`config.mk`:
```
export PLATFORM = asap7
export DESIGN_NAME = mem_arbiter
export DESIGN_NICKNAME = d
export VERILOG_FILES = /design/src/rtl/mem_arbiter_pkg.sv /design/src/rtl/timeout_counter.sv /design/src/rtl/mem_arbiter.sv
export SDC_FILE = /design/constraint.sdc
export NUM_CORES = 1
export LEC_CHECK = 0
export ABC_CLOCK_PERIOD_IN_PS = 235
export BUFFER_PORTS_ARGS = -buffer_cell BUFx2_ASAP7_75t_R
export CORE_MARGIN = 1.5
export CORE_UTILIZATION = 40
export CORNER = TC
export CTS_CLUSTER_SIZE = 25
export DETAILED_ROUTE_END_ITERATION = 8
export PLACE_DENSITY = 0.73
export SYNTH_ARGS = -nofsm -noshare
export SYNTH_HDL_FRONTEND = slang
export SYNTH_SLANG_ARGS = --single-unit
export TNS_END_PERCENT = 30
```
`constraint.sdc`:
```
# times in ps, capacitances in fF
create_clock -name clk -period 235 [get_ports clk]
set_input_delay 23.5 -clock clk [delete_from_list [all_inputs] [get_ports clk]]
set_output_delay 23.5 -clock clk [all_outputs]
set_load 1 [all_outputs]
```
`src/rtl/mem_arbiter_pkg.sv`:
```
// Shared types and defaults for the AXI line-port arbiter.
package mem_arbiter_pkg;

    typedef enum logic [2:0] {
        IDLE,
        WB_START,
        WB_WAIT,
        RD_START,
        RD_WAIT
    } arb_state_t;

    typedef enum logic {
        INSTR = 1'b0,
        DATA  = 1'b1
    } grant_t;

    localparam int DEF_LINE_OFFSET = 6;
    localparam int DEF_TIMEOUT     = 1024;

endpackage

```
`src/rtl/timeout_counter.sv`:
```
// Wait-state cycle counter; o_expired flags the last permitted wait cycle.
module timeout_counter
    import mem_arbiter_pkg::*;
#(
    parameter int TIMEOUT = DEF_TIMEOUT
) (
    input  logic clk,
    input  logic arstn,
    input  logic clr,
    input  logic en,
    output logic o_expired
);

    localparam int CNT_W = (TIMEOUT > 1) ? $clog2(TIMEOUT) : 1;
    localparam logic [CNT_W-1:0] LAST = CNT_W'(TIMEOUT - 1);

    logic [CNT_W-1:0] count;

    always_ff @(posedge clk or negedge arstn) begin
        if (!arstn) begin
            count <= '0;
        end else if (clr) begin
            count <= '0;
        end else if (en) begin
            count <= count + CNT_W'(1);
        end
    end

    assign o_expired = en && (count == LAST);

endmodule

```
`src/rtl/mem_arbiter.sv`:
```
// Round-robin owner of the AXI line port for I-cache refills and D-cache writeback/refill.
module mem_arbiter
    import mem_arbiter_pkg::*;
#(
    parameter int ADDR_WIDTH  = 64,
    parameter int LINE_OFFSET = DEF_LINE_OFFSET,
    parameter int TIMEOUT     = DEF_TIMEOUT
) (
    input  logic                  clk,
    input  logic                  arstn,
    input  logic                  i_instr_req,
    input  logic [ADDR_WIDTH-1:0] i_instr_addr,
    input  logic                  i_data_req,
    input  logic                  i_data_dirty,
    input  logic [ADDR_WIDTH-1:0] i_data_addr,
    input  logic [ADDR_WIDTH-1:0] i_data_wb_addr,
    input  logic                  i_read_last_axi,
    input  logic                  i_b_resp_axi,
    output logic                  o_start_read_axi,
    output logic                  o_start_write_axi,
    output logic [ADDR_WIDTH-1:0] o_addr_axi,
    output logic                  o_instr_fill_we,
    output logic                  o_data_fill_we,
    output logic                  o_instr_done,
    output logic                  o_data_done,
    output logic                  o_err,
    output logic                  o_grant_data,
    output logic                  o_busy
);

    localparam logic [ADDR_WIDTH-1:0] LINE_MASK =
        ~((ADDR_WIDTH'(1) << LINE_OFFSET) - ADDR_WIDTH'(1));

    function automatic logic [ADDR_WIDTH-1:0] line_align(input logic [ADDR_WIDTH-1:0] a);
        return a & LINE_MASK;
    endfunction

    arb_state_t            state, state_nxt;
    grant_t                grant, last_grant, pick;
    logic                  take;
    logic [ADDR_WIDTH-1:0] fill_addr, wb_addr;
    logic                  cnt_clr, cnt_en, expired;
    logic                  done, fill;

    // Data wins a tie only when instr held the port last.
    always_comb begin
        take = i_instr_req | i_data_req;
        pick = (i_data_req && (!i_instr_req || last_grant == INSTR)) ? DATA : INSTR;
    end

    always_ff @(posedge clk or negedge arstn) begin
        if (!arstn) begin
            state      <= IDLE;
            grant      <= INSTR;
            last_grant <= INSTR;
        end else begin
            state <= state_nxt;
            if (state == IDLE && take) begin
                grant      <= pick;
                last_grant <= pick;
            end
        end
    end

    // Address latches carry no reset; o_addr_axi is forced to 0 in IDLE.
    always_ff @(posedge clk) begin
        if (state == IDLE && take) begin
            fill_addr <= line_align((pick == DATA) ? i_data_addr : i_instr_addr);
            wb_addr   <= line_align(i_data_wb_addr);
        end
    end

    timeout_counter #(.TIMEOUT(TIMEOUT)) u_timeout (
        .clk       (clk),
        .arstn     (arstn),
        .clr       (cnt_clr),
        .en        (cnt_en),
        .o_expired (expired)
    );

    always_comb begin
        state_nxt         = state;
        o_start_read_axi  = 1'b0;
        o_start_write_axi = 1'b0;
        o_addr_axi        = '0;
        o_err             = 1'b0;
        done              = 1'b0;
        fill              = 1'b0;
        cnt_clr           = 1'b0;
        cnt_en            = 1'b0;
        case (state)
            IDLE: begin
                cnt_clr = 1'b1;
                if (take) begin
                    state_nxt = (pick == DATA && i_data_dirty) ? WB_START : RD_START;
                end
            end
            WB_START: begin
                o_start_write_axi = 1'b1;
                o_addr_axi        = wb_addr;
                cnt_clr           = 1'b1;
                state_nxt         = WB_WAIT;
            end
            WB_WAIT: begin
                o_addr_axi = wb_addr;
                cnt_en     = 1'b1;
                if (i_b_resp_axi) begin
                    state_nxt = RD_START;
                end else if (expired) begin
                    done      = 1'b1;
                    o_err     = 1'b1;
                    state_nxt = IDLE;
                end
            end
            RD_START: begin
                o_start_read_axi = 1'b1;
                o_addr_axi       = fill_addr;
                cnt_clr          = 1'b1;
                state_nxt        = RD_WAIT;
            end
            RD_WAIT: begin
                o_addr_axi = fill_addr;
                cnt_en     = 1'b1;
                if (i_read_last_axi) begin
                    done      = 1'b1;
                    fill      = 1'b1;
                    state_nxt = IDLE;
                end else if (expired) begin
                    done      = 1'b1;
                    o_err     = 1'b1;
                    state_nxt = IDLE;
                end
            end
            default: state_nxt = IDLE;
        endcase
    end

    assign o_instr_fill_we = fill && (grant == INSTR);
    assign o_data_fill_we  = fill && (grant == DATA);
    assign o_instr_done    = done && (grant == INSTR);
    assign o_data_done     = done && (grant == DATA);
    assign o_grant_data    = (state != IDLE) && (grant == DATA);
    assign o_busy          = (state != IDLE);

endmodule

```
==> results of run 1 <==
==> how the worst max path moves through the flow <==
stage                       start              to  slack [ps]
3_3_place_gp             state[1]  o_addr_axi[60]         -28
5_1_grt                  state[0]  o_addr_axi[54]        -131
2_1_floorplan  u_timeout.count[2]        state[1]         -26
3_5_place_dp             state[1]   o_addr_axi[9]         -36
6_report                 state[0]  o_addr_axi[49]        -119
4_1_cts                  state[1]  o_addr_axi[34]        -113
==> metal layers <==
metal  vias to the layer above  wire length, µm
M1                        3824                -
M2                        5224             1090
M3                         687             1650
M4                         170              321
M5                           2              217
M6                           2                0
M7                           -                0
==> state kept, by name (all words and copies together), names as in the netlist <==
register and count:
wb_addr 58, fill_addr 58, state 3, last_grant 1
u_timeout.count 10
==> cell type report <==
class / count / area, µm² / share of cell area
repair buffers: 711 / 57.5 / 0.355
multi-input cells: 481 / 54.2 / 0.334
flip-flops and latches: 130 / 39.1 / 0.241
clock buffers: 23 / 5.06 / 0.0312
well taps: 114 / 3.32 / 0.0205
clock inverters: 9 / 1.52 / 0.00935
tie cells: 20 / 0.875 / 0.00539
inverters: 11 / 0.539 / 0.00333
==> synthesized netlist by cell type <==
library cell,count,area [µm²]
OA22x2_ASAP7_75t_R,1,0.146
INVx1_ASAP7_75t_R,11,0.481
NOR2x1_ASAP7_75t_R,63,5.51
AND3x4_ASAP7_75t_R,1,0.204
AND3x1_ASAP7_75t_R,11,0.962
OR5x1_ASAP7_75t_R,1,0.117
BUFx3_ASAP7_75t_R,12,1.05
BUFx4f_ASAP7_75t_R,10,1.17
AO21x1_ASAP7_75t_R,66,5.77
OAI22x1_ASAP7_75t_R,58,8.46
OA21x2_ASAP7_75t_R,6,0.612
DFFHQNx1_ASAP7_75t_R,116,33.8
TIEHIx1_ASAP7_75t_R,1,0.0437
OR3x2_ASAP7_75t_R,1,0.102
XOR2x2_ASAP7_75t_R,2,0.321
OA211x2_ASAP7_75t_R,58,6.77
AND2x2_ASAP7_75t_R,62,5.42
OR4x1_ASAP7_75t_R,6,0.612
DFFASRHQNx1_ASAP7_75t_R,14,5.31
AND4x1_ASAP7_75t_R,3,0.306
OR3x1_ASAP7_75t_R,6,0.525
OR2x2_ASAP7_75t_R,3,0.262
OA221x2_ASAP7_75t_R,1,0.233
OAI21x1_ASAP7_75t_R,3,0.350
NAND2x1_ASAP7_75t_R,8,0.700
BUFx2_ASAP7_75t_R,53,3.86
AOI21x1_ASAP7_75t_R,118,13.8
AO221x1_ASAP7_75t_R,1,0.146
AOI211x1_ASAP7_75t_R,1,0.175
AO32x1_ASAP7_75t_R,1,0.117
TIELOx1_ASAP7_75t_R,1,0.0437
==> logic make-up (layout without fill, tap and decap cells) <==
logic type	count (synthesis)	in the layout	share of synthesized area
other	2	20	0.000898
AND/OR/NAND/NOR	165	165	0.151
flip-flops	130	130	0.402
XOR/XNOR	2	2	0.00329
AO/OA/AOI/OAI	314	314	0.375
buffers and inverters	86	754	0.0674
==> power by group through the flow <==
stage	clock network, mW	registers (mW)	logic [mW]
2_1_floorplan	0	1.51	1.75
5_1_grt	0.805	1.55	2.82
4_1_cts	0.784	1.53	2.59
3_3_place_gp	0	1.55	2.28
3_5_place_dp	0	1.55	2.30
6_report	0.778	1.53	2.70
==> through the flow <==
| stage | utilization | setup WS [ps] |
|---|---|---|
| after floorplan | - | -26.2 |
| after global placement | 0.517 | -27.5 |
| after detailed placement | 0.517 | -35.9 |
| after CTS | 0.627 | -113 |
| after global routing | 0.678 | -131 |
| final | 0.678 | -119 |
==> repair_timing <==
item / CTS / global route
gates resized for setup: 63 / 18
cloned: 0 / 2
endpoints found under the setup margin: 193 / 193
setup buffers: 7 / 1
hold buffers: 225 / 156
hold endpoints to repair: 133 / 85
pin swaps: 27 / 14
==> critical path: cells and delay by family, from the launching register on <==
family | cells | cell delay [ps]
buffers and inverters | 4 | 93
DFF | 1 | 80
and+or+nand+nor | 2 | 53
AOI/OAI and AO/OA | 1 | 15
==> results.txt, run 1 <==
The power share of the sequential group came out at 0.305. The worst setup path is of the reg2out kind. The count of input and output buffers came out at between 200 and 250. The number of cells traversed by the worst register-to-register path is 9. The final count of pins violating max slew came out at 0. The final-report setup violation count is just under 200. The synthesized cell area is roughly 97 µm². The worst setup slack after layout is -119 ps. The number of nets with antenna violations after detailed routing is 0. The die covers between 300 and 400 µm². The internal power contribution came out at 3.17 mW. In this run the critical register-to-register path is captured at wb_addr[54]. The first global-routing pass estimated ~4.3 mm of wire. The global-route total usage across every layer is 0.0968.

The fraction of final layout cells sized beyond drive strength 1 came out at 0.667. The total number of yosys warnings came out at 1. The slack of the worst reg-to-reg path is -73 ps. The number of different library cells in the post-synthesis netlist is 31. STA classifies the critical path startpoint as a register.

The placed wire-length estimate after detailed placement came out at 2.02 mm. The die extent in x is approximately 19 µm. The completed layout was analyzed and its total power is around 5 mW. The count of unresolved DRC violations after routing came out at 0. The tree is rooted in a BUFx4_ASAP7_75t_R.

Clock-pin slew was measured on the worst setup and hold paths at 16 ps. TritonCTS built the clock tree. The final routed wirelength across all metal layers came out at 3.28 mm.

The iteration-0 DRC count of the detailed router is 229. The total power per unit cell area is 30900 nW/µm². The checks that failed: negative setup slack. For the worst setup path, the data arrival time is 331 ps. The path type of the worst min-delay path is in2async. The proportion of power drawn by combinational gates came out at 0.539.

The highest cell delay on the worst timing path came out at between 80 and 90 ps. The sum of negative setup slack came out at -13912 ps. The total core area came out at roughly 240 µm². Setup repair after global routing could not meet its margin everywhere. The average instance in the mapped netlist occupies 0.139 µm².

The clock net sink count is 130. The clock period minus worst slack is 354 ps. The max-cap check violation count came out at 0.

The M2 demand-to-capacity share in global routing is 0.204. The number of buffers inserted during clock tree synthesis came out at 17. The layout overhead on the synthesized area is 66.6%. The maximum clock skew at final layout is 5.59 ps.

The placement row count is 57. The sequential-to-total area share from yosys stat came out at 0.402. The net switching share of the total power is 0.368. Summed over all cells, the static leakage comes to around 150 nW.

The flow ran to the end, but the final reports show violations. Final hold analysis gives a worst-case slack of around 4.0 ps. At the pin with the least slew margin, the transition time is ~180 ps. approximately 270 I/O pins were placed. The average wire per standard cell came out at approximately 2.2 µm. The net count reported at finish is about 1600.

The detailed-routing iteration count for the pre-antenna-repair pass came out at 4. The number of cells after detailed placement is around 1100. The weighted congestion reported at the end of routability-driven placement is ~0.55. The M3 demand-to-capacity share in global routing is 0.192.

The maximum number of buffers from clock root to sink is 2. The net load switching power came out at between 1.5 and 2 mW. The vertical die dimension came out at about 19 µm.

The starting utilization of the core area is 0.407. The beginning of the worst register-to-register path is state[0]. The later pin in the worst-skew pair is clocked with a latency of 85 ps. The H-tree depth reported by CTS is 4.

The largest net degree at the start of global routing is 64. The area of placed instances is 124 µm². The critical path goes through INVx2, AND3x2, NOR2x2, BUFx6f, BUFx12f, OAI22x1, BUFx3. For this run, global-route usage on M4 was measured as 0.0403. The clock power share is 0.155.

Timing would allow up to about 2800 MHz. The worst setup path is captured at an output pin. In the layout the commonest cells are BUFx2_ASAP7_75t_R (595), AOI21x1_ASAP7_75t_R (118), DFFHQNx1_ASAP7_75t_R (116), BUFx3_ASAP7_75t_R (71), AO21x1_ASAP7_75t_R (66). After global routing, the most crowded layer is M2. The endpoint required time on the critical path is about 210 ps.

The aggregate global routing overflow came out at 0. The worst-case IR drop observed on VDD is between 0.015 and 0.02 V. Along the worst path, the maximum fanout reaches 6. The finished cells cover approximately 160 µm². The library cell used most frequently in the layout, excluding fill and tap cells, is BUFx2_ASAP7_75t_R. The register bit total from synthesis came out at 130. For this design, the slowest cell found on the critical path is DFFASRHQNx1_ASAP7_75t_R.

The cell count after synthesis is roughly 700. Once layout is complete, the cells apart from fillers number 1499. The mean number of vias per cell is 6.61.

The final hold violation count came out at 0. The antenna diode count is 0. The number of global-route vias before repair came to between 8000 and 9000.

The final cycle utilization of the critical path came out at 1.51. The number of vias after detailed routing came out at between 9000 and 10000. The tightest slew margin relative to the limit is 0.448.

The number of filler cells placed in the layout is between 1000 and 1500.
Power figures use the tool's default switching activity.
==> run 2, diff against run 1 <==
Settings changed: CTS_CLUSTER_SIZE 25 to 8, GPL_ROUTABILITY_DRIVEN set to 0, SETUP_SLACK_MARGIN set to 40.0.
==> run 2 against run 1 <==
Effect of this change:
- the flow still finishes with violations (negative setup slack)
- worst setup slack improved by 6.2 ps
- hold slack got worse by 1.1 ps
- sequential cell count unchanged
- die area unchanged
- critical path depth increased by 1
- design area increased by 2.3%
- wire length increased by 4.5%
- global-route usage increased by 0.21 points
- critical endpoint is now o_addr_axi[6]
==> results.txt, run 2 (synthesis results as in run 1) <==
The tightest slew margin relative to the limit is 0.427 (-0.0217). The clock net sink count was 130 (unchanged). The clock period minus worst slack was 348 ps (-6.21 ps). The total power draw is 5.08 mW (+1.2%). The placement row count is 57 (unchanged).

The overall die area came to 346 µm² (unchanged). The setup path with the least slack is of type reg2out. The final non-filler cell total is 1538 (+2.6%). The final-report setup violation count came out at 196 (unchanged).

The max-cap check violation count is 0 (unchanged). Clock tree synthesis selected as its root buffer the cell BUFx4_ASAP7_75t_R. The slack of the worst reg-to-reg path is -50 ps (+23 ps). The checks that failed: negative setup slack. The maximum vdd ir drop is 0.0133 V (-16%). The worst setup slack after layout is -113 ps (+6.21 ps). The source-to-sink clock delay at the later pin of the worst-skew pair is 83 ps (-2 ps). The area of placed instances came to 124 µm² (about the same). The number of primary I/O pins is 272 (unchanged).

Setup repair after global routing could not meet its margin everywhere. The library cells used most frequently in the layout, excluding fill and tap cells, are BUFx2_ASAP7_75t_R (643), AOI21x1_ASAP7_75t_R (118), DFFHQNx1_ASAP7_75t_R (116), AO21x1_ASAP7_75t_R (66), AND2x2_ASAP7_75t_R (61). The number of global-route vias before repair came out at 8840 (+2.0%).

The aggregate global routing overflow came out at 0 (unchanged). The share of the core filled with cells in the final layout was 0.693 (+0.0153). The count of unresolved DRC violations after routing was 0 (unchanged). The number of vias after detailed routing came out at 10200 (+3.0%). The largest fanout of any net on the critical path came to 6 (unchanged).

The largest net degree at the start of global routing came to 64 (unchanged). The layout overhead on the synthesized area is 70.4%. The number of nets with antenna violations after detailed routing is 0 (unchanged). STA classifies the critical path startpoint as a register. The H-tree depth reported by CTS is 4 (unchanged). The worst register-to-register path ends at wb_addr[37]. The maximum clock rate is 2870 MHz (+1.8%).

The sum of negative setup slack is -10884 ps (+3029 ps). The starting utilization of the core area is 0.407 (unchanged). The count of input and output buffers came out at 247 (unchanged).

The post-placement setup slack was -38.6 ps (-2.65 ps). The iteration-0 DRC count of the detailed router came out at 232 (+1.3%). The placed wire-length estimate after detailed placement came out at 2.00 mm (-0.90%). The clock-pin slew on the worst setup and hold paths came to 17 ps (about the same). The final count of pins violating max slew is 0 (unchanged).

The number of buffers inserted during clock tree synthesis was 17 (unchanged). The fraction of final layout cells sized beyond drive strength 1 is 0.677 (+0.00982). The total core area came out at 239 µm² (unchanged). The post-route cell area is 166 µm² (+2.3%). The number of cells traversed by the worst register-to-register path came to 8 (-1). The maximum number of buffers from clock root to sink is 2 (unchanged). The vertical die dimension was 18.6 µm (unchanged). The mean number of vias per cell was 6.64 (+0.43%). The maximum clock skew at final layout is 5.95 ps (+0.355 ps). The final cycle utilization of the critical path came out at 1.48 (-0.0264).

The final hold slack came out at 2.87 ps (-1.09 ps). The endpoint required time on the critical path came out at 212 ps (about the same). The antenna diode count came out at 0 (unchanged). TritonCTS built the clock tree. The average wire per standard cell was 2.23 µm (+1.9%). The slew at the pin with the worst max-slew slack was 183 ps (+6.95 ps).

The wire length of the first global-routing pass came out at 4.42 mm (+1.7%). The flow ran to the end, but the final reports show violations. The number of cells after detailed placement came out at 1073 (-0.28%). The final hold violation count is 0 (unchanged). The arrival time of data at the critical path endpoint is 325 ps (-6 ps). The final routed wirelength across all metal layers is 3.43 mm (+4.5%). The library cell used most frequently in the layout, excluding fill and tap cells, is BUFx2_ASAP7_75t_R. The leakage power of the design came to 151 nW (+3.6%). The largest registers in the layout are fill_addr (58), wb_addr (58), u_timeout.count (10). The beginning of the worst register-to-register path is state[1]. The detailed-routing iteration count for the pre-antenna-repair pass came to 4 (unchanged). The global-route total usage across every layer is 0.0989 (+0.00208). The worst setup path is captured at an output pin. The die extent in x is 18.6 µm (unchanged).

The total power per unit cell area came out at 30600 nW/µm² (-0.99%). The net count reported at finish is 1610 (+2.5%). The path class of the tightest hold or removal check is in2async.
[run 2: cell types whose count changed in the layout (fill, tap and decap cells not counted), moves of 2 or more]
cell	change
AND2x2_ASAP7_75t_R	+2
AND2x4_ASAP7_75t_R	-2
BUFx10_ASAP7_75t_R	-2
BUFx2_ASAP7_75t_R	+48
BUFx24_ASAP7_75t_R	+2
BUFx3_ASAP7_75t_R	-16
BUFx6f_ASAP7_75t_R	+8
NOR2x1_ASAP7_75t_R	-2
NOR2x2_ASAP7_75t_R	+2
[run 2: power breakdown]
group	leakage (nW)	total, mW	switching [mW]	internal, mW
registers	28.7	1.53	0.299	1.23
clock network	9.60	0.830	0.303	0.527
logic	113	2.71	1.26	1.46
[run 2: worst max-delay path by stage]
stage,startpoint,endpoint,slack [ps],depth (start not counted)
after floorplan,u_timeout.count[2],state[1],-26,4
after global placement,state[0],o_addr_axi[60],-34,6
after detailed placement,state[0],o_addr_axi[58],-39,6
after CTS,state[0],o_instr_done,-115,8
after global routing,state[0],o_addr_axi[26],-128,8
final,state[1],o_addr_axi[6],-113,8
[run 2: cell type report]
cell class,count,area (µm²)
Clock buffer,24,5.60
Clock inverter,8,1.24
Fill cell,967,73.5
Inverter,11,0.554
Multi-Input combinational cell,481,54.3
Sequential cell,130,39.1
Tap cell,114,3.32
Tie cell,20,0.875
Timing Repair Buffer,750,60.9
[run 2: repair_timing]
action                                  in CTS  in global routing
pin swaps                                   27                  7
endpoints found under the setup margin     197                197
cloned                                       7                  1
endpoints found under the hold margin      133                120
setup buffers                                9                  1
hold buffers                               226                189
resized for setup                           73                  9
[run 2: worst max-delay path: stages, from the launching register on]
cell	delay, ps
DFFASRHQNx1_ASAP7_75t_R	74
BUFx3_ASAP7_75t_R	28
NAND2x1_ASAP7_75t_R	14
NOR2x1_ASAP7_75t_R	18
NOR2x2_ASAP7_75t_R	16
BUFx6f_ASAP7_75t_R	25
BUFx6f_ASAP7_75t_R	24
OAI22x1_ASAP7_75t_R	12
BUFx2_ASAP7_75t_R	25
[run 2: routing by layer]
layer / up-vias / GRT usage / wire, µm
M5: 0 / 0.0459 / 244
M1: 3902 / - / -
M2: 5338 / 0.207 / 1080
M4: 190 / 0.0360 / 358
M7: - / 0 / 0
M3: 781 / 0.196 / 1750
M6: 0 / 0 / 0
